Note: the PDK is modified. The flow below ran on IHP SG13G2 with a modified .lib file, in which the cells' delays, pin capacitances and power were randomly rescaled. The results are therefore not those of the original IHP SG13G2. The other PDK files (.lef, .gds, wire RC) are unchanged.

## src/rtl/hazard_fwd_ctrl_if.sv

```systemverilog
// hazard_fwd_ctrl_if: ID-stage hazard inputs and forward/stall/flush controls, rev 1.0
`default_nettype none

interface hazard_fwd_ctrl_if #(
  parameter int REG_AW = 5
);
  logic              id_valid;
  logic [REG_AW-1:0] id_rs1;
  logic [REG_AW-1:0] id_rs2;
  logic              id_rs1_used;
  logic              id_rs2_used;
  logic [REG_AW-1:0] id_rd;
  logic              id_rd_wren;
  logic              id_is_load;
  logic              ex_br_taken;
  logic [1:0]        fwd_a_sel;
  logic [1:0]        fwd_b_sel;
  logic              stall_if;
  logic              stall_id;
  logic              flush_id;
  logic              flush_ex;

  modport master (
    output id_valid, id_rs1, id_rs2, id_rs1_used, id_rs2_used,
           id_rd, id_rd_wren, id_is_load, ex_br_taken,
    input  fwd_a_sel, fwd_b_sel, stall_if, stall_id, flush_id, flush_ex
  );

  modport slave (
    input  id_valid, id_rs1, id_rs2, id_rs1_used, id_rs2_used,
           id_rd, id_rd_wren, id_is_load, ex_br_taken,
    output fwd_a_sel, fwd_b_sel, stall_if, stall_id, flush_id, flush_ex
  );
endinterface

`default_nettype wire

```

## src/rtl/hazard_fwd_ctrl.sv

```systemverilog
// hazard_fwd_ctrl: RV32I 5-stage forwarding, load-use stall and redirect flush control, rev 1.0
// Optional stall/flush performance counters enabled by defining HAZARD_PERF_CNT_EN.
`default_nettype none

module hazard_fwd_ctrl #(
  parameter int REG_AW   = 5,
  parameter int NUM_REGS = 32
) (
  input  logic                i_clk,
  input  logic                i_rst_n,
  hazard_fwd_ctrl_if.slave    bus
`ifdef HAZARD_PERF_CNT_EN
  ,
  output logic [31:0]         o_stall_cnt,
  output logic [31:0]         o_flush_cnt
`endif
);

  typedef struct packed {
    logic              valid;
    logic [REG_AW-1:0] rd;
    logic              rd_wren;
    logic              is_load;
  } rec_t;

  rec_t              ex_q;
  rec_t              mem_q;
  rec_t              wb_q;
  logic [REG_AW-1:0] ex_rs1;
  logic [REG_AW-1:0] ex_rs2;
  logic              ex_rs1_used;
  logic              ex_rs2_used;

  logic       load_use;
  logic       redirect;
  logic       bubble;
  logic [1:0] sel_a;
  logic [1:0] sel_b;

  // A stage is a usable producer only if it really writes a non-zero register.
  function automatic logic writes_reg(input rec_t r);
    return r.valid && r.rd_wren && (r.rd != '0) && (int'(r.rd) < NUM_REGS);
  endfunction

  function automatic logic [1:0] fwd_sel(input logic ex_valid, input logic used,
                                         input logic [REG_AW-1:0] rs,
                                         input rec_t mem, input rec_t wb);
    if (!(ex_valid && used))
      return 2'b00;
    if (writes_reg(mem) && (mem.rd == rs))
      return 2'b01;
    if (writes_reg(wb) && (wb.rd == rs))
      return 2'b10;
    return 2'b00;
  endfunction

  always_comb begin
    sel_a    = fwd_sel(ex_q.valid, ex_rs1_used, ex_rs1, mem_q, wb_q);
    sel_b    = fwd_sel(ex_q.valid, ex_rs2_used, ex_rs2, mem_q, wb_q);
    redirect = bus.ex_br_taken;
    load_use = bus.id_valid && ex_q.is_load && writes_reg(ex_q) &&
               ((bus.id_rs1_used && (bus.id_rs1 == ex_q.rd)) ||
                (bus.id_rs2_used && (bus.id_rs2 == ex_q.rd)));
    bubble   = load_use || redirect;
  end

  // A redirect squashes the wrong-path ID instruction, so it beats the stall.
  assign bus.fwd_a_sel = i_rst_n ? sel_a : 2'b00;
  assign bus.fwd_b_sel = i_rst_n ? sel_b : 2'b00;
  assign bus.stall_if  = i_rst_n && load_use && !redirect;
  assign bus.stall_id  = i_rst_n && load_use && !redirect;
  assign bus.flush_id  = i_rst_n && redirect;
  assign bus.flush_ex  = i_rst_n && bubble;

  always_ff @(posedge i_clk) begin
    if (!i_rst_n) begin
      ex_q        <= '0;
      mem_q       <= '0;
      wb_q        <= '0;
      ex_rs1      <= '0;
      ex_rs2      <= '0;
      ex_rs1_used <= 1'b0;
      ex_rs2_used <= 1'b0;
    end else begin
      wb_q  <= mem_q;
      mem_q <= ex_q;
      if (bubble) begin
        ex_q.valid <= 1'b0;
      end else begin
        ex_q.valid   <= bus.id_valid;
        ex_q.rd      <= bus.id_rd;
        ex_q.rd_wren <= bus.id_rd_wren;
        ex_q.is_load <= bus.id_is_load;
        ex_rs1       <= bus.id_rs1;
        ex_rs2       <= bus.id_rs2;
        ex_rs1_used  <= bus.id_rs1_used;
        ex_rs2_used  <= bus.id_rs2_used;
      end
    end
  end

`ifdef HAZARD_PERF_CNT_EN
  always_ff @(posedge i_clk) begin
    if (!i_rst_n) begin
      o_stall_cnt <= '0;
      o_flush_cnt <= '0;
    end else begin
      if (load_use && !redirect && (o_stall_cnt != 32'hFFFF_FFFF))
        o_stall_cnt <= o_stall_cnt + 32'd1;
      if (redirect && (o_flush_cnt != 32'hFFFF_FFFF))
        o_flush_cnt <= o_flush_cnt + 32'd1;
    end
  end
`endif

endmodule

`default_nettype wire

```

## src/flat_wrapper.sv

```systemverilog
// flat-port wrapper written by rule: the top's interface ports become plain ports
module hazard_fwd_ctrl_flat 
#(
  parameter int REG_AW   = 5,
  parameter int NUM_REGS = 32
)
  (i_clk, i_rst_n, bus_id_valid, bus_id_rs1, bus_id_rs2, bus_id_rs1_used, bus_id_rs2_used, bus_id_rd, bus_id_rd_wren, bus_id_is_load, bus_ex_br_taken, bus_fwd_a_sel, bus_fwd_b_sel, bus_stall_if, bus_stall_id, bus_flush_id, bus_flush_ex);
  hazard_fwd_ctrl_if #(.REG_AW(REG_AW)) bus_i ();
  input  logic i_clk;
  input  logic i_rst_n;
  input wire logic [$bits(bus_i.id_valid)-1:0] bus_id_valid;
  input wire logic [$bits(bus_i.id_rs1)-1:0] bus_id_rs1;
  input wire logic [$bits(bus_i.id_rs2)-1:0] bus_id_rs2;
  input wire logic [$bits(bus_i.id_rs1_used)-1:0] bus_id_rs1_used;
  input wire logic [$bits(bus_i.id_rs2_used)-1:0] bus_id_rs2_used;
  input wire logic [$bits(bus_i.id_rd)-1:0] bus_id_rd;
  input wire logic [$bits(bus_i.id_rd_wren)-1:0] bus_id_rd_wren;
  input wire logic [$bits(bus_i.id_is_load)-1:0] bus_id_is_load;
  input wire logic [$bits(bus_i.ex_br_taken)-1:0] bus_ex_br_taken;
  output wire logic [$bits(bus_i.fwd_a_sel)-1:0] bus_fwd_a_sel;
  output wire logic [$bits(bus_i.fwd_b_sel)-1:0] bus_fwd_b_sel;
  output wire logic [$bits(bus_i.stall_if)-1:0] bus_stall_if;
  output wire logic [$bits(bus_i.stall_id)-1:0] bus_stall_id;
  output wire logic [$bits(bus_i.flush_id)-1:0] bus_flush_id;
  output wire logic [$bits(bus_i.flush_ex)-1:0] bus_flush_ex;
  assign bus_i.id_valid = bus_id_valid;
  assign bus_i.id_rs1 = bus_id_rs1;
  assign bus_i.id_rs2 = bus_id_rs2;
  assign bus_i.id_rs1_used = bus_id_rs1_used;
  assign bus_i.id_rs2_used = bus_id_rs2_used;
  assign bus_i.id_rd = bus_id_rd;
  assign bus_i.id_rd_wren = bus_id_rd_wren;
  assign bus_i.id_is_load = bus_id_is_load;
  assign bus_i.ex_br_taken = bus_ex_br_taken;
  assign bus_fwd_a_sel = bus_i.fwd_a_sel;
  assign bus_fwd_b_sel = bus_i.fwd_b_sel;
  assign bus_stall_if = bus_i.stall_if;
  assign bus_stall_id = bus_i.stall_id;
  assign bus_flush_id = bus_i.flush_id;
  assign bus_flush_ex = bus_i.flush_ex;
  hazard_fwd_ctrl #(.REG_AW(REG_AW), .NUM_REGS(NUM_REGS)) u_core (.i_clk(i_clk), .i_rst_n(i_rst_n), .bus(bus_i));
endmodule
```

## config.mk

```make
export PLATFORM = ihp-sg13g2
export DESIGN_NAME = hazard_fwd_ctrl_flat
export DESIGN_NICKNAME = d
export VERILOG_FILES = /design/src/rtl/hazard_fwd_ctrl_if.sv /design/src/rtl/hazard_fwd_ctrl.sv /design/src/flat_wrapper.sv
export SDC_FILE = /design/constraint.sdc
export NUM_CORES = 1
export LEC_CHECK = 0
export BUFFER_PORTS_ARGS = -buffer_cell sg13g2_buf_4
export CAP_MARGIN = 10
export CORE_MARGIN = 17
export CORE_UTILIZATION = 50
export DETAILED_ROUTE_END_ITERATION = 10
export LIB_FILES = /design/modified/sg13g2_stdcell_typ_1p20V_25C.lib
export MAX_ROUTING_LAYER = Metal4
export PLACE_DENSITY = 0.7
export SYNTH_ARGS = -nofsm -noshare
export SYNTH_HDL_FRONTEND = slang
export SYNTH_SLANG_ARGS = --single-unit
```

## constraint.sdc

```tcl
create_clock -name i_clk -period 1.6 [get_ports i_clk]
set_clock_uncertainty 0.05 [all_clocks]
set_input_delay 0.08 -clock i_clk [delete_from_list [all_inputs] [get_ports i_clk]]
set_output_delay 0.08 -clock i_clk [all_outputs]
set_load 0.005 [all_outputs]
```

## ihp-sg13g2_excerpts/config.mk

```make
# Excerpt of ihp-sg13g2/config.mk
# A value set with ?= is a default, which the design's own settings replace.
export DONT_USE_CELLS += \
sg13g2_lgcp_1 \
sg13g2_sighold \
sg13g2_slgcp_1 \
sg13g2_dfrbp_2
export MIN_ROUTING_LAYER    ?= Metal2
export MAX_ROUTING_LAYER    ?= Metal5
```

## ihp-sg13g2_excerpts/tech.lef

```lef
# Excerpt of ihp-sg13g2/lef/sg13g2_tech.lef
LAYER Metal2
  TYPE ROUTING ;
  DIRECTION VERTICAL ;
  PITCH 0.48 ;
  WIDTH 0.20 ;
END Metal2
LAYER Metal3
  TYPE ROUTING ;
  DIRECTION HORIZONTAL ;
  PITCH 0.42 ;
  WIDTH 0.20 ;
END Metal3
LAYER Metal4
  TYPE ROUTING ;
  DIRECTION VERTICAL ;
  PITCH 0.48 ;
  WIDTH 0.20 ;
END Metal4
LAYER Metal5
  TYPE ROUTING ;
  DIRECTION HORIZONTAL ;
  PITCH 0.42 ;
  WIDTH 0.20 ;
END Metal5
# Excerpt of ihp-sg13g2/lef/sg13g2_stdcell.lef
SITE CoreSite
  CLASS CORE ;
  SIZE 0.48 BY 3.78 ;
END CoreSite
```

## ihp-sg13g2_excerpts/setRC.tcl

```tcl
# Excerpt of ihp-sg13g2/setRC.tcl
# kohm/um and pF/um, for estimates until the routed wires are extracted.
set_layer_rc -layer Metal2 -resistance 2.53519E-03 -capacitance 1.69121E-04
set_layer_rc -layer Metal3 -resistance 1.54329E-03 -capacitance 1.82832E-04
set_layer_rc -layer Metal4 -resistance 6.31424E-04 -capacitance 1.66454E-04
set_layer_rc -layer Metal5 -resistance 6.84051E-04 -capacitance 8.57431E-05
set_wire_rc -signal -resistance 2.07259E-03 -capacitance 1.73072E-04
set_wire_rc -clock -resistance 2.48603E-03 -capacitance 1.44812E-04
```

## ihp-sg13g2_excerpts/modified/cells.lib

```liberty
/* modified .lib (not the original values) */
/* Excerpt of the modified library that the flow read. Cells: for some kinds of gate, the type with
   the most total area after synthesis (run 1). It also covers part of the worst setup path after
   synthesis (run 1). Some of that path's arcs have their delay table, with only the index points
   near the path's slews and loads. Of an arc's conditions, only those that set its delay on the
   path are kept. Further tables are examples, with their first few index points only. Everything
   else is left out. */
/* /design/modified/sg13g2_stdcell_typ_1p20V_25C.lib (modified) */
library (sg13g2_stdcell_typ_1p20V_25C) {
  delay_model : table_lookup;
  capacitive_load_unit (1,pf);
  leakage_power_unit : "1pW";
  time_unit : "1ns";
  voltage_unit : "1V";
  nom_voltage : 1.2;
  power_lut_template (POWER_7x7ds1) {
    variable_1 : input_transition_time;
    variable_2 : total_output_net_capacitance;
  }
  lu_table_template (TIMING_DELAY_7x7ds1) {
    variable_1 : input_net_transition;
    variable_2 : total_output_net_capacitance;
  }
  power_lut_template (passive_POWER_7x1ds1) {
    variable_1 : input_transition_time;
  }
  cell (sg13g2_a21o_1) {
    area : 12.7008;
    cell_leakage_power : 229.529;
    pin (X) {
      direction : "output";
      function : "((A1*A2)+B1)";
      max_capacitance : 0.3;
    }
    pin (A1) {
      direction : "input";
      capacitance : 0.00263605;
      rise_capacitance : 0.00262868;
      fall_capacitance : 0.00264343;
    }
    pin (A2) {
      direction : "input";
      capacitance : 0.00272312;
      rise_capacitance : 0.00276585;
      fall_capacitance : 0.00268038;
    }
    pin (B1) {
      direction : "input";
      capacitance : 0.00255268;
      rise_capacitance : 0.00261508;
      fall_capacitance : 0.00249029;
    }
  }
  cell (sg13g2_a22oi_1) {
    area : 10.8486;
    pin (Y) {
      direction : "output";
      function : "!((A1*A2)+(B1*B2))";
      max_capacitance : 0.3;
      timing () {
        related_pin : "A1";
        timing_sense : negative_unate;
        timing_type : combinational;
        when : "(A2 * B1)";
        cell_fall (TIMING_DELAY_7x7ds1) {
          index_1 ("0.0966, 0.174");
          index_2 ("0.001, 0.0234, 0.039");
          values ( \
            "0.0593472, 0.141733, 0.192119", \
            "0.075244, 0.170913, 0.223835" \
          );
        }
      }
    }
    pin (A1) {
      direction : "input";
      capacitance : 0.0030105;
      rise_capacitance : 0.00298815;
      fall_capacitance : 0.00303285;
    }
    pin (A2) {
      direction : "input";
      capacitance : 0.00300282;
      rise_capacitance : 0.00305265;
      fall_capacitance : 0.002953;
    }
    pin (B1) {
      direction : "input";
      capacitance : 0.00294673;
      rise_capacitance : 0.0030798;
      fall_capacitance : 0.00281368;
    }
    pin (B2) {
      direction : "input";
      capacitance : 0.00292493;
      rise_capacitance : 0.00298643;
      fall_capacitance : 0.00286344;
    }
  }
  cell (sg13g2_and2_1) {
    area : 9.072;
    cell_leakage_power : 140.362;
    pin (X) {
      direction : "output";
      function : "(A*B)";
      max_capacitance : 0.3;
      timing () {
        related_pin : "A";
        timing_sense : positive_unate;
        timing_type : combinational;
        cell_rise (TIMING_DELAY_7x7ds1) {
          index_1 ("0.0186, 0.0966");
          index_2 ("0.001, 0.0234");
          values ( \
            "0.0583418, 0.118872", \
            "0.0866687, 0.148056" \
          );
        }
      }
    }
    pin (A) {
      direction : "input";
      capacitance : 0.00211032;
      rise_capacitance : 0.00211183;
      fall_capacitance : 0.00210881;
    }
    pin (B) {
      direction : "input";
      capacitance : 0.00210498;
      rise_capacitance : 0.00214928;
      fall_capacitance : 0.00206067;
    }
  }
  cell (sg13g2_buf_1) {
    area : 7.2576;
    cell_leakage_power : 109.214;
    pin (X) {
      direction : "output";
      function : "A";
      max_capacitance : 0.3;
    }
    pin (A) {
      direction : "input";
      capacitance : 0.00244446;
      rise_capacitance : 0.00247615;
      fall_capacitance : 0.00241277;
    }
  }
  cell (sg13g2_buf_4) {
    area : 14.5152;
    pin (X) {
      direction : "output";
      function : "A";
      max_capacitance : 1.2;
      timing () {
        related_pin : "A";
        timing_sense : positive_unate;
        timing_type : combinational;
        cell_fall (TIMING_DELAY_7x7ds1) {
          index_1 ("0.0186, 0.0966, 0.174");
          index_2 ("0.001, 0.0936");
          values ( \
            "0.0505801, 0.102583", \
            "0.0808745, 0.133695", \
            "0.100865, 0.155375" \
          );
        }
      }
    }
    pin (A) {
      direction : "input";
      capacitance : 0.00399832;
      rise_capacitance : 0.00416794;
      fall_capacitance : 0.00382872;
    }
  }
  cell (sg13g2_dfrbpq_1) {
    area : 48.9888;
    cell_leakage_power : 423.728;
    pin (Q) {
      direction : "output";
      function : "IQ";
      max_capacitance : 0.3;
      timing () {
        related_pin : "CLK";
        timing_sense : non_unate;
        timing_type : rising_edge;
        cell_fall (TIMING_DELAY_7x7ds1) {
          index_1 ("0.0186, 0.0966");
          index_2 ("0.001, 0.0234, 0.039");
          values ( \
            "0.152742, 0.207027, 0.241294", \
            "0.189975, 0.244384, 0.278787" \
          );
        }
      }
    }
    pin (CLK) {
      direction : "input";
      capacitance : 0.00240962;
      rise_capacitance : 0.00258333;
      fall_capacitance : 0.00220696;
      internal_power () {
        rise_power (passive_POWER_7x1ds1) {
          index_1 ("0.0186, 0.0966, 0.174");
          values ( \
            "0.0058548, 0.00565007, 0.00566406" \
          );
        }
      }
    }
    pin (D) {
      direction : "input";
      capacitance : 0.00123507;
      rise_capacitance : 0.00122629;
      fall_capacitance : 0.00124386;
    }
    pin (RESET_B) {
      direction : "input";
      capacitance : 0.00442539;
      rise_capacitance : 0.00443403;
      fall_capacitance : 0.00441819;
    }
    ff (IQ,IQN) {
      clear : "RESET_B'";
      clocked_on : "CLK";
      next_state : "D";
    }
  }
  cell (sg13g2_inv_1) {
    area : 5.4432;
    cell_leakage_power : 73.0837;
    pin (Y) {
      direction : "output";
      function : "!(A)";
      max_capacitance : 0.3;
      timing () {
        related_pin : "A";
        timing_sense : negative_unate;
        timing_type : combinational;
        cell_rise (TIMING_DELAY_7x7ds1) {
          index_1 ("0.0186, 0.0966");
          index_2 ("0.001, 0.0234");
          values ( \
            "0.0158348, 0.0653706", \
            "0.0306717, 0.0980818" \
          );
        }
      }
    }
    pin (A) {
      direction : "input";
      capacitance : 0.00263805;
      rise_capacitance : 0.00268566;
      fall_capacitance : 0.00259045;
    }
  }
  cell (sg13g2_mux2_1) {
    area : 18.144;
    cell_leakage_power : 298.07;
    pin (X) {
      direction : "output";
      function : "(!S*A0)+(S*A1)";
      max_capacitance : 0.3;
      timing () {
        related_pin : "S";
        timing_sense : negative_unate;
        timing_type : combinational;
        when : "(A0 * !A1)";
        cell_fall (TIMING_DELAY_7x7ds1) {
          index_1 ("0.0186, 0.0966");
          index_2 ("0.001, 0.0234");
          values ( \
            "0.149696, 0.221059", \
            "0.185751, 0.257037" \
          );
        }
      }
    }
    pin (A0) {
      direction : "input";
      capacitance : 0.00336447;
      rise_capacitance : 0.00341584;
      fall_capacitance : 0.00331308;
    }
    pin (A1) {
      direction : "input";
      capacitance : 0.00349038;
      rise_capacitance : 0.00354155;
      fall_capacitance : 0.00343921;
    }
    pin (S) {
      direction : "input";
      capacitance : 0.00611088;
      rise_capacitance : 0.00616687;
      fall_capacitance : 0.00605488;
    }
  }
  cell (sg13g2_nand3_1) {
    area : 9.072;
    cell_leakage_power : 72.3634;
    pin (Y) {
      direction : "output";
      function : "!(A*B*C)";
      max_capacitance : 0.3;
      timing () {
        related_pin : "A";
        timing_sense : negative_unate;
        timing_type : combinational;
        cell_rise (TIMING_DELAY_7x7ds1) {
          index_1 ("0.0186, 0.0966, 0.174");
          index_2 ("0.001, 0.0234");
          values ( \
            "0.0174206, 0.0607833", \
            "0.0335201, 0.0900102", \
            "0.0415089, 0.113236" \
          );
        }
      }
      internal_power () {
        related_pin : "C";
        rise_power (POWER_7x7ds1) {
          index_1 ("0.0186, 0.0966");
          index_2 ("0.001, 0.0234, 0.039");
          values ( \
            "0.00162986, 0.00163812, 0.00161066", \
            "0.00148273, 0.00156418, 0.00156016" \
          );
        }
      }
    }
    pin (A) {
      direction : "input";
      capacitance : 0.00351332;
      rise_capacitance : 0.0035572;
      fall_capacitance : 0.00346944;
    }
    pin (B) {
      direction : "input";
      capacitance : 0.00367158;
      rise_capacitance : 0.00380019;
      fall_capacitance : 0.00354297;
    }
    pin (C) {
      direction : "input";
      capacitance : 0.00363459;
      rise_capacitance : 0.00378231;
      fall_capacitance : 0.00348687;
    }
  }
  cell (sg13g2_nor4_1) {
    area : 10.8864;
    cell_leakage_power : 107.743;
    pin (Y) {
      direction : "output";
      function : "!(A+B+C+D)";
      max_capacitance : 0.3;
      timing () {
        related_pin : "A";
        timing_sense : negative_unate;
        timing_type : combinational;
        cell_rise (TIMING_DELAY_7x7ds1) {
          index_1 ("0.0186, 0.0966");
          index_2 ("0.001, 0.0234");
          values ( \
            "0.14252, 0.4706", \
            "0.173628, 0.502668" \
          );
        }
      }
    }
    pin (A) {
      direction : "input";
      capacitance : 0.00328543;
      rise_capacitance : 0.00324764;
      fall_capacitance : 0.0033232;
    }
    pin (B) {
      direction : "input";
      capacitance : 0.0033033;
      rise_capacitance : 0.00329326;
      fall_capacitance : 0.00331333;
    }
    pin (C) {
      direction : "input";
      capacitance : 0.00326956;
      rise_capacitance : 0.00328479;
      fall_capacitance : 0.00325433;
    }
    pin (D) {
      direction : "input";
      capacitance : 0.00311585;
      rise_capacitance : 0.00321691;
      fall_capacitance : 0.0030148;
    }
  }
  cell (sg13g2_o21ai_1) {
    area : 9.072;
    cell_leakage_power : 178.562;
    pin (Y) {
      direction : "output";
      function : "!((A1+A2)*B1)";
      max_capacitance : 0.3;
      timing () {
        related_pin : "A2";
        timing_sense : negative_unate;
        timing_type : combinational;
        cell_rise (TIMING_DELAY_7x7ds1) {
          index_1 ("0.0186, 0.0966, 0.174");
          index_2 ("0.001, 0.0234");
          values ( \
            "0.0438629, 0.162273", \
            "0.065923, 0.188994", \
            "0.0814065, 0.215096" \
          );
        }
      }
    }
    pin (A1) {
      direction : "input";
      capacitance : 0.00384357;
      rise_capacitance : 0.00394917;
      fall_capacitance : 0.00373797;
    }
    pin (A2) {
      direction : "input";
      capacitance : 0.00380828;
      rise_capacitance : 0.0040214;
      fall_capacitance : 0.00359517;
    }
    pin (B1) {
      direction : "input";
      capacitance : 0.00365898;
      rise_capacitance : 0.00376157;
      fall_capacitance : 0.00355639;
    }
  }
  cell (sg13g2_or2_1) {
    area : 9.072;
    cell_leakage_power : 135.576;
    pin (X) {
      direction : "output";
      function : "(A+B)";
      max_capacitance : 0.3;
      timing () {
        related_pin : "A";
        timing_sense : positive_unate;
        timing_type : combinational;
        cell_rise (TIMING_DELAY_7x7ds1) {
          index_1 ("0.0186, 0.0966, 0.174");
          index_2 ("0.001, 0.0234, 0.039");
          values ( \
            "0.062567, 0.135799, 0.184009", \
            "0.103819, 0.177631, 0.225901", \
            "0.130422, 0.205199, 0.253423" \
          );
        }
      }
    }
    pin (A) {
      direction : "input";
      capacitance : 0.00227125;
      rise_capacitance : 0.00226256;
      fall_capacitance : 0.00227993;
    }
    pin (B) {
      direction : "input";
      capacitance : 0.00211335;
      rise_capacitance : 0.00216104;
      fall_capacitance : 0.00206565;
    }
  }
  cell (sg13g2_tiehi) {
    area : 7.2576;
    cell_leakage_power : 65.034;
    pin (L_HI) {
      direction : "output";
      function : "1";
    }
  }
  cell (sg13g2_xor2_1) {
    area : 14.5152;
    cell_leakage_power : 229.173;
    pin (X) {
      direction : "output";
      function : "(A^B)";
      max_capacitance : 0.3;
      timing () {
        related_pin : "A";
        timing_sense : positive_unate;
        timing_type : combinational;
        when : "!B";
        cell_fall (TIMING_DELAY_7x7ds1) {
          index_1 ("0.0186, 0.0966");
          index_2 ("0.001, 0.0234");
          values ( \
            "0.0885335, 0.150682", \
            "0.117748, 0.18092" \
          );
        }
      }
      internal_power () {
        related_pin : "B";
        rise_power (POWER_7x7ds1) {
          index_1 ("0.0186, 0.0966");
          index_2 ("0.001, 0.0234");
          values ( \
            "0.00749577, 0.00705409", \
            "0.00676067, 0.00670211" \
          );
        }
      }
    }
    pin (A) {
      direction : "input";
      capacitance : 0.00666451;
      rise_capacitance : 0.00674383;
      fall_capacitance : 0.00658518;
    }
    pin (B) {
      direction : "input";
      capacitance : 0.00595731;
      rise_capacitance : 0.00605145;
      fall_capacitance : 0.00586316;
    }
  }
}
```

The following results are with the modified .lib, not the original.
Use of the excerpt's cells after synthesis (run 1)
Instances and area: dfrbpq_1 (count 34, area 1665.6 µm²); xor2_1 (count 20, area 290.3 µm²); nand3_1 (count 29, area 263.1 µm²); and2_1 (count 23, area 208.7 µm²); mux2_1 (count 6, area 108.9 µm²); or2_1 (count 12, area 108.9 µm²); buf_1 (count 14, area 101.6 µm²); nor4_1 (count 8, area 87.1 µm²); buf_4 (count 2, area 29.0 µm²); a21o_1 (count 1, area 12.7 µm²); inv_1 (count 2, area 10.9 µm²); a22oi_1 (count 1, area 10.8 µm²); o21ai_1 (count 1, area 9.1 µm²); tiehi (count 1, area 7.3 µm²); types not in the excerpt (11) (count 81, area 831.0 µm²); all cells (count 235, area 3744.9 µm²).

Cell delays on the worst setup path before layout (run 1)
No wires, ideal clock.

Path kind: reg-to-reg. Launch clock arrival: 0.0000 ns.

Arcs: dfrbpq_1 (timing arc CLK->Q, edge in and out rise->fall, input slew 0.0000 ns, load capacitance 0.0184 pF, arc delay 0.1860 ns, arrival at the output 0.1860 ns); xor2_1 (timing arc A->X, edge in and out fall->fall, input slew 0.0637 ns, load capacitance 0.0033 pF, arc delay 0.1119 ns, arrival at the output 0.2979 ns); nor4_1 (timing arc A->Y, edge in and out fall->rise, input slew 0.0478 ns, load capacitance 0.0030 pF, arc delay 0.1833 ns, arrival at the output 0.4812 ns); a22oi_1 (timing arc A1->Y, edge in and out rise->fall, input slew 0.1420 ns, load capacitance 0.0038 pF, arc delay 0.0801 ns, arrival at the output 0.5612 ns); buf_4 (timing arc A->X, edge in and out fall->fall, input slew 0.0544 ns, load capacitance 0.0250 pF, arc delay 0.0781 ns, arrival at the output 0.6393 ns); o21ai_1 (timing arc A2->Y, edge in and out fall->rise, input slew 0.0283 ns, load capacitance 0.0042 pF, arc delay 0.0634 ns, arrival at the output 0.7027 ns); buf_4 (timing arc A->X, edge in and out rise->rise, input slew 0.0599 ns, load capacitance 0.0392 pF, arc delay 0.1007 ns, arrival at the output 0.8034 ns); mux2_1 (timing arc S->X, edge in and out rise->fall, input slew 0.0458 ns, load capacitance 0.0012 pF, arc delay 0.1630 ns, arrival at the output 0.9665 ns).

Arrival: 0.9665 ns. Data required time: 1.4288 ns. Slack: 0.4623 ns.

The following results are with the modified .lib, not the original.
==> results of run 1 <==
==> cell usage after synthesis, types with 2 or more instances <==
cell | number | area [µm²]
inv_1 | 2 | 10.89
xor2_1 | 20 | 290.3
nand4_1 | 16 | 174.2
nand2_1 | 26 | 188.7
dfrbpq_1 | 34 | 1666
nand3_1 | 29 | 263.1
nand2b_1 | 3 | 27.22
nor2_1 | 2 | 14.52
xnor2_1 | 10 | 145.2
nor4_1 | 8 | 87.09
buf_4 | 2 | 29.03
nor3_1 | 4 | 36.29
mux2_1 | 6 | 108.9
buf_2 | 2 | 18.14
and2_1 | 23 | 208.7
buf_1 | 14 | 101.6
or2_1 | 12 | 108.9
and3_1 | 15 | 190.5
==> cells by family after synthesis <==
kind of cell / count (synthesis) / synth area share, %
simple gates: 140 / 35.42
mux: 6 / 2.907
xor+xnor: 30 / 11.63
compound gates: 4 / 1.113
other cells: 1 / 0.1938
buf+inv: 20 / 4.264
flops: 34 / 44.48
==> worst max-delay path, delay by kind of cell (launching register included) <==
kind,cells,cell delay (ps)
DFF,1,220
and+or+nand+nor,2,330
xor gates and xnor gates,1,130
AOI/OAI and AO/OA,2,210
buffers and inverters,2,240
==> worst paths after layout <==
check | depth (start not counted) | slack (ps) | from | endpoint
setup reg to reg | 8 | 260 | u_core.ex_q[3]$_SDFFE_PN0N_ | u_core.ex_rs2[1]$_SDFFE_PN0N_
hold reg to reg | 1 | 210 | u_core.mem_q[7]$_SDFF_PN0_ | u_core.wb_q[7]$_SDFF_PN0_
setup / recovery | 7 | 170 | u_core.ex_q[3]$_SDFFE_PN0N_ | bus_flush_ex
hold / removal | 2 | 50 | i_rst_n | u_core.mem_q[1]$_SDFF_PN0_
==> through the flow <==
step                power (mW)  setup slack, ps  cell area [µm²]  hold WS [ps]
CTS                      1.260            100.4             4596         46.62
global route             1.332            32.83             4610         37.38
detailed placement      0.8620            239.5             4416         179.2
finish                   1.250            170.6             4610         47.97
global placement        0.8586            305.6             4416         178.9
floorplan               0.7893            462.3             3984         120.1
==> placed cells by master (no fill, tap or decap), drive strengths merged <==
cell type / synthesis / layout
nand2b: 3 / 3
nand3b: 1 / 1
or2: 12 / 12
dfrbpq: 34 / 34
a22oi: 1 / 1
nor3: 4 / 4
o21ai: 1 / 1
a21oi: 1 / 1
xnor2: 10 / 10
and3: 15 / 15
tiehi: 1 / 34
and2: 23 / 23
nand4: 16 / 16
dlygate4sd3: 0 / 1
nor4: 8 / 8
and4: 1 / 1
xor2: 20 / 20
a21o: 1 / 1
nor2: 2 / 2
buf: 18 / 61
mux2: 6 / 6
nand3: 29 / 29
nand2: 26 / 26
inv: 2 / 8
==> what timing repair did <==
| item | CTS | global route |
|---|---|---|
| endpoints found under the setup margin | 0 | 3 |
| setup buffers | 0 | 2 |
| gates resized for setup | 0 | 0 |
| hold endpoints to repair | 1 | 0 |
| hold buffers | 1 | 0 |
==> routing by layer <==
layer	GRT usage, %	vias up	wire length, µm
Metal1	-	964	-
Metal2	19.07	770	3645
Metal3	10.99	36	3099
Metal4	0	0	301
Metal5	-	-	0
==> state kept, by name, indices dropped and copies added (netlist names) <==
| name | cells |
|---|---|
| u_core.ex_q | 8 |
| u_core.ex_rs1_used | 1 |
| u_core.ex_rs2 | 5 |
| u_core.ex_rs2_used | 1 |
| u_core.mem_q | 7 |
| u_core.wb_q | 7 |
| u_core.ex_rs1 | 5 |
==> report_power, final <==
part / total (mW) / internal (mW) / switching (mW)
Combinational: 0.174 / 0.0860 / 0.0882
Clock: 0.391 / 0.196 / 0.195
Sequential: 0.685 / 0.641 / 0.0443
Total: 1.25 / 0.923 / 0.327
==> area by class of cell <==
type	instances	area share [%]
clock buffers	9	2.834
multi-input cells	180	41.48
clock inverters	6	0.7084
repair buffers	53	13.26
inverters	2	0.2361
tie cells	34	5.352
flip-flops and latches	34	36.13
==> metrics.md, run 1 <==
| Metric | Value |
|---|---|
| Clock H-tree levels | `3` |
| Footprint of the multi-input gates | `1912 µm²` |
| Die height | `120.5 µm` |
| Sequential-to-total area share from yosys stat | `44.48%` |
| Crit Path Class | `reg -> out` |
| Dpl cells | `300` |
| Mapped Area | `3745 µm²` |
| TritonRoute pass-1 iters | `4` |
| Ant. Diodes | `0` |
| Worst setup SP type | `flop` |
| CP max FO | `7` |
| Setup crit end kind | `output port` |
| Wire length per cell | `22.16 µm` |
| Setup-failing EPs final | `0` |
| Critical path, cell by cell | `xor2_1 -> nor4_1 -> a22oi_1 -> o21ai_1 -> buf_1 -> and2_1 -> buf_4` |
| Filler cells | `392` |
| Pin count of the biggest net entering global routing | `9` |
| Worst path slowest cell | `dfrbpq_1` |
| Arrival @ worst endpoint | `1300 ps` |
| Final WL | `7046 µm` |
| Post-layout min period | `1429 ps` |
| Max_cap viols | `0` |
| Final setup TNS | `0 ps` |
| Skew-Pair Late Insertion Delay | `170 ps` |
| Worst hold-check path type | `in -> reg` |
| Unique cell type count in the Yosys netlist | `25` |
| Max clock buf depth | `2` |
| Vias | `1770` |
| CTS tree | `done` |
| Endpoints failing hold | `0` |
| Grt ovf | `0` |
| Post-DRT Antenna Nets | `0` |
| Die W | `120.5 µm` |
| Crit share post-route | `89.34%` |
| Number of top-level pins | `31` |
| Worst-margin pin slew | `308.8 ps` |
| Global placer's final weighted congestion | `0.6322` |
| Leak pwr | `189.7 nW` |
| RSZ-0062 raised after global routing | `false` |
| Peak Freq | `699.6 MHz` |
| Power Density | `271.2 nW/µm²` |
| Die area | `14530 µm²` |
| Max-fanout violation count | `0` |
| Core Region | `7145 µm²` |
| Port bufs | `30` |
| Via count of the first global-routing pass | `1763` |
| # Taps | `0` |
| Initial Util | `52.41%` |
| Cell count after synthesis | `235` |
| Pins Over Slew Limit | `0` |
| YS warnings | `1` |
| Final #Nets | `337` |
| Layout area overhead | `23.11%` |
| Maximum vdd drop | `2.376 mV` |
| Required time of the critical path | `1470 ps` |
| Num CTS Buffers | `9` |
| Post-route insts no fill | `318` |
| # rows | `22` |
| Initial drt markers | `105` |
| Initial antenna violation count | `0` |
| Mean Syn Cell Area | `15.94 µm²` |
| Commonest register cell after synthesis | `dfrbpq_1` |
| Max incr delay on CP | `220 ps` |
| Clk slew on worst S/H paths | `30 ps` |
| Outcome | `completed` |
| Total GRT Usage | `10.11%` |
| Fraction of layout cells with a size suffix above 1 | `12.26%` |
| Worst slew margin | `87.69%` |
| Register Area | `1666 µm²` |
| Post-DR vias/cell | `5.566` |
| Root Buffer | `buf_4` |
| Number of synthesized register bits | `34` |
| Post-DP HPWL | `5672 µm` |
| # DRC | `0` |
| Core Util, Final | `64.53%` |
| First-pass GRT wire length | `11280 µm` |
| Clock sinks | `34` |
(Power assumes the default switching activity.)
==> run 2: changes to the inputs <==
--- a/config.mk
+++ b/config.mk
@@ -5,9 +5,9 @@
 export SDC_FILE = /design/constraint.sdc
 export NUM_CORES = 1
 export LEC_CHECK = 0
-export BUFFER_PORTS_ARGS = -buffer_cell sg13g2_buf_4
+export BUFFER_PORTS_ARGS = -buffer_cell sg13g2_buf_2
 export CAP_MARGIN = 10
-export CORE_MARGIN = 17
+export CORE_MARGIN = 24
 export CORE_UTILIZATION = 50
 export DETAILED_ROUTE_END_ITERATION = 10
 export LIB_FILES = /design/modified/sg13g2_stdcell_typ_1p20V_25C.lib
The following results are with the modified .lib, not the original.
==> metrics.md, run 2 (same netlist as run 1, synthesis figures left out) <==
| Metric | Value |
|---|---|
| Outcome | `completed` |
| Leak pwr | `204.2 nW` |
| Setup crit end kind | `output port` |
| Top Family by Delay on Critical Path | `simple AND/OR/NAND/NOR gates` |
| Worst-margin pin slew | `320.9 ps` |
| Dpl cells | `299` |
| RSZ-0062 raised after global routing | `false` |
| Worst hold-check path type | `in -> reg` |
| Ant. Diodes | `0` |
| CP max FO | `8` |
| Filler cells | `394` |
| Post-route insts no fill | `315` |
| Worst slew margin | `87.20%` |
| Worst setup SP type | `flop` |
| Max_cap viols | `0` |
| Largest regs | `u_core.ex_q x8, u_core.mem_q x7, u_core.wb_q x7` |
| Largest reg by FF count | `u_core.ex_q` |
| Post-DP HPWL | `5732 µm` |
| Initial Util | `52.12%` |
| Layout area overhead | `18.36%` |
| Post-DR vias/cell | `5.575` |
| Worst path slowest cell | `dfrbpq_1` |
| Core Util, Final | `61.69%` |
| Most frequent cells in the layout | `dfrbpq_1 (34), tiehi (34), buf_2 (30)` |
| Setup-failing EPs final | `0` |
| Register Area | `1666 µm²` |
| Global placer's final weighted congestion | `0.6030` |
| Clock sinks | `34` |
| Die height | `134.5 µm` |
| Arrival @ worst endpoint | `1270 ps` |
| Power Density | `279.2 nW/µm²` |
| Clk slew on worst S/H paths | `30 ps` |
| Port bufs | `30` |
| Crit Path Class | `reg -> out` |
| Total GRT Usage | `7.871%` |
| Max reg flops | `8` |
| Die area | `18100 µm²` |
| Core Region | `7185 µm²` |
| Final #Nets | `334` |
| Pins Over Slew Limit | `0` |
| # Taps | `0` |
| Critical path, cell by cell | `xor2_1 -> nor4_1 -> a22oi_1 -> buf_1 -> nand2b_1 -> nor3_2 -> buf_2` |
| Footprint of the multi-input gates | `1920 µm²` |
| Grt ovf | `0` |
| # rows | `22` |
| Skew-Pair Late Insertion Delay | `180 ps` |
| Dpl ws | `354.2 ps` |
| Endpoints failing hold | `0` |
| Maximum vdd drop | `4.124 mV` |
| Via count of the first global-routing pass | `1778` |
| Final WL | `7174 µm` |
| CTS tree | `done` |
| Vias | `1756` |
| Post-DRT Antenna Nets | `0` |
| Max clock buf depth | `2` |
| Final setup TNS | `0 ps` |
| Fraction of layout cells with a size suffix above 1 | `12.70%` |
| First-pass GRT wire length | `11270 µm` |
| Post-layout min period | `1396 ps` |
| Peak Freq | `716.1 MHz` |
| Num CTS Buffers | `9` |
| Max-fanout violation count | `0` |
| Crit share post-route | `87.27%` |
| Initial antenna violation count | `0` |
| Buffers & Inverters on Critical Path | `2` |
| Wire length per cell | `22.77 µm` |
| Number of top-level pins | `31` |
| Setup WS post-layout | `203.6 ps` |
| Clock H-tree levels | `3` |
| Initial drt markers | `78` |
| Root Buffer | `buf_4` |
| Die W | `134.5 µm` |
| TritonRoute pass-1 iters | `4` |
| Max incr delay on CP | `210 ps` |
| Pin count of the biggest net entering global routing | `9` |
| Required time of the critical path | `1470 ps` |
| # DRC | `0` |
[run 2: changes by cell type in the layout (fill, tap and decap cells not counted), sizes merged]
cell and delta:
buf -3
[run 2: worst reg2reg max path, stage delays in order (launching register included)]
cell and delay [ps]:
dfrbpq_1 210, xor2_1 120, nor4_1 210, a22oi_1 90
o21ai_1 70, buf_1 170, mux2_1 220
[run 2: timing repair]
item                                   4_1_cts  5_1_grt
gates resized for setup                      0        1
setup endpoints to repair                    0        1
setup buffers                                0        0
hold buffers                                 1        0
endpoints found under the hold margin        1        0
[run 2: layout make-up]
cell class,instances,share of cell area (%)
Clock inverter,6,0.7368
Tie cell,34,5.567
Multi-Input combinational cell,180,43.31
Clock buffer,9,2.947
Sequential cell,34,37.58
Timing Repair Buffer,50,9.619
Inverter,2,0.2456
[run 2: path summary, 6_finish.rpt]
| check | startpoint | to | slack, ps | cells after the start |
|---|---|---|---|---|
| worst max-delay path | u_core.ex_q[3]$_SDFFE_PN0N_ | bus_stall_if | 200 | 7 |
| worst min-delay path | i_rst_n | u_core.ex_q[7]$_SDFF_PP0_ | 40 | 2 |
| worst max register to register | u_core.ex_q[3]$_SDFFE_PN0N_ | u_core.ex_q[4]$_SDFFE_PN0N_ | 340 | 6 |
| worst min register to register | u_core.mem_q[7]$_SDFF_PN0_ | u_core.wb_q[7]$_SDFF_PN0_ | 210 | 1 |
[run 2: power by group]
| group | switching, mW | internal, mW | total (mW) |
|---|---|---|---|
| clock | 0.195 | 0.196 | 0.391 |
| combinational | 0.0890 | 0.0738 | 0.163 |
| sequential | 0.0434 | 0.641 | 0.684 |
[run 2: metal layers]
metal / GRT usage (%) / vias up / routed length [µm]
Metal1: - / 959 / -
Metal2: 15.10 / 761 / 4089
Metal3: 8.360 / 36 / 2936
Metal4: 0 / 0 / 149
Metal5: - / - / 0
[run 2: through the flow]
stage / hold slack [ps] / power (mW) / cell area [µm²]
6_report: 38.41 / 1.238 / 4433
2_1_floorplan: 120.1 / 0.7893 / 3984
3_5_place_dp: 187.8 / 0.8489 / 4246
3_3_place_gp: 187.1 / 0.8465 / 4246
5_1_grt: 35.56 / 1.317 / 4433
4_1_cts: 31.70 / 1.251 / 4425
==> run 3: changes to the inputs <==
==> constraint.sdc (replaced) <==
create_clock -name i_clk -period 1.35 [get_ports i_clk]
set_clock_uncertainty 0.05 [all_clocks]
set_input_delay 0.0675 -clock i_clk [delete_from_list [all_inputs] [get_ports i_clk]]
set_output_delay 0.0675 -clock i_clk [all_outputs]
set_load 0.005 [all_outputs]
The following results are with the modified .lib, not the original.
==> metrics.md, run 3 (same netlist as run 1, synthesis figures left out) <==
| Metric | Value |
|---|---|
| Hold depth | `2` |
| Dpl ws | `105.0 ps` |
| Clock H-tree levels | `3` |
| Die height | `134.5 µm` |
| Clock sinks | `34` |
| Final WL | `7512 µm` |
| Top Family by Delay on Critical Path | `simple AND/OR/NAND/NOR gates` |
| CP max FO | `3` |
| Max reg flops | `8` |
| Most used cell along the critical path | `buf_2` |
| Setup WS post-layout | `45.00 ps` |
| Arrival @ worst endpoint | `1190 ps` |
| Num CTS Buffers | `9` |
| Metal3 routed wirelength | `3071 µm` |
| Post-DR vias/cell | `5.503` |
| Initial Util | `52.12%` |
| Ant. Diodes | `0` |
| Max_cap viols | `0` |
| Die area | `18100 µm²` |
| # Taps | `0` |
| Worst Hold Endpoint | `u_core.mem_q[2]$_SDFF_PN0_` |
| Crit Path Class | `reg -> out` |
| Required time of the critical path | `1230 ps` |
| Metal4 wire length | `126 µm` |
| Post-DRT Antenna Nets | `0` |
| Worst path slowest cell | `dfrbpq_2` |
| Pin count of the biggest net entering global routing | `9` |
| Setup-failing EPs final | `0` |
| Worst-margin pin slew | `269.9 ps` |
| Final #Nets | `343` |
| Global placer's final weighted congestion | `0.6019` |
| Grt ovf | `0` |
| CTS tree | `done` |
| TritonRoute pass-1 iters | `4` |
| Largest regs | `u_core.ex_q x8, u_core.mem_q x7, u_core.wb_q x7` |
| Power Density | `326.3 nW/µm²` |
| Number of top-level pins | `31` |
| Total GRT Usage | `8.215%` |
| Port bufs | `30` |
| Outcome | `completed` |
| Initial drt markers | `88` |
| Peak Freq | `766.3 MHz` |
| Wire length on Metal2 | `4314 µm` |
| Clk slew on worst S/H paths | `30 ps` |
| Final setup TNS | `0 ps` |
| Post-DP HPWL | `5949 µm` |
| Vias | `1783` |
| Max-fanout violation count | `0` |
| # DRC | `0` |
| Max incr delay on CP | `200 ps` |
| Via count of the first global-routing pass | `1826` |
| Buffers & Inverters on Critical Path | `2` |
| RSZ-0062 raised after global routing | `true` |
| DR top layer | `Metal4` |
| Fraction of layout cells with a size suffix above 1 | `17.28%` |
| Pins Over Slew Limit | `0` |
| Commonest non-fill, non-tap cell in the layout | `buf_2` |
| Leak pwr | `192.4 nW` |
| Wire length per cell | `23.19 µm` |
| Worst slew margin | `89.24%` |
| Largest reg by FF count | `u_core.ex_q` |
| FF-to-FF Start | `u_core.ex_q[4]$_SDFFE_PN0N_` |
| Root Buffer | `buf_4` |
| Initial antenna violation count | `0` |
| # rows | `22` |
| Setup crit end kind | `output port` |
| Core Region | `7185 µm²` |
| RR Endpoint | `u_core.ex_q[4]$_SDFFE_PN0N_` |
| Maximum vdd drop | `5.299 mV` |
| Crit share post-route | `96.67%` |
| Worst setup SP type | `flop` |
| Reg2reg setup slack | `90 ps` |
| Die W | `134.5 µm` |
| Worst hold-check path type | `in -> reg` |
| Endpoints failing hold | `0` |
| First-pass GRT wire length | `11560 µm` |
| FF-to-FF path depth | `7` |
| Post-layout min period | `1305 ps` |
| Layout area overhead | `22.34%` |
| Crit path from | `u_core.ex_q[4]$_SDFFE_PN0N_` |
| Max clock buf depth | `2` |
| Hold_sp | `i_rst_n` |
| Most frequent cells in the layout | `buf_2 (35), tiehi (34), dfrbpq_1 (31)` |
| Critical path, cell by cell | `xor2_1 -> nor4_2 -> a22oi_1 -> buf_2 -> nand2b_2 -> nor3_2 -> buf_2` |
| Skew-Pair Late Insertion Delay | `180 ps` |
-- run 3: report_power, final --
group | internal (mW) | switching, mW
Sequential | 0.760 | 0.0511
Clock | 0.232 | 0.242
Combinational | 0.0935 | 0.116
Total | 1.09 | 0.408
-- run 3: layout make-up --
type / instances / area (µm²)
clock buffers: 9 / 130.6
flip-flops and latches: 34 / 1671
repair buffers: 59 / 508.0
multi-input cells: 180 / 1981
inverters: 2 / 10.89
tie cells: 34 / 246.8
clock inverters: 6 / 32.66
fillers: 395 / 2604
-- run 3: worst max path at each step --
| stage | end | slack [ps] | depth (start not counted) |
|---|---|---|---|
| 3_3_place_gp | bus_stall_if | 160 | 7 |
| 3_5_place_dp | bus_stall_id | 100 | 7 |
| 6_report | bus_stall_if | 40 | 7 |
| 4_1_cts | bus_stall_id | 0.6 | 7 |
| 2_1_floorplan | u_core.ex_q[1]$_SDFFE_PN0N_ | 210 | 7 |
| 5_1_grt | bus_stall_if | -40 | 7 |
-- run 3: timing repair --
| item | 4_1_cts | 5_1_grt |
|---|---|---|
| hold buffers | 1 | 0 |
| endpoints found under the setup margin | 3 | 7 |
| hold endpoints to repair | 1 | 0 |
| setup buffers | 0 | 6 |
| resized for setup | 2 | 11 |
| pin swaps | 0 | 5 |
-- run 3: stage by stage --
| step | total power [mW] | utilization, % | hold WS [ps] | instances | area (µm²) |
|---|---|---|---|---|---|
| after floorplan | 0.9354 | - | 107.6 | 268 | 3984 |
| after global placement | 1.005 | 59.52 | 174.2 | 302 | 4277 |
| after detailed placement | 1.009 | 59.52 | 171.1 | 302 | 4277 |
| after CTS | 1.499 | 62.27 | 26.77 | 318 | 4474 |
| after global routing | 1.595 | 63.76 | 31.13 | 324 | 4581 |
| final | 1.495 | 63.76 | 33.62 | 324 | 4581 |
-- run 3: layer usage --
layer   vias up  global-route usage [%]
Metal5        -                       -
Metal4        0                       0
Metal3       22                   8.736
Metal2      786                   15.75
Metal1      975                       -
-- run 3: worst reg2reg max path: stages (launching register included) --
cell	delay (ps)
dfrbpq_2	200
xor2_1	110
nor4_2	200
a22oi_1	110
o21ai_1	90
buf_4	90
buf_1	100
mux2_1	190
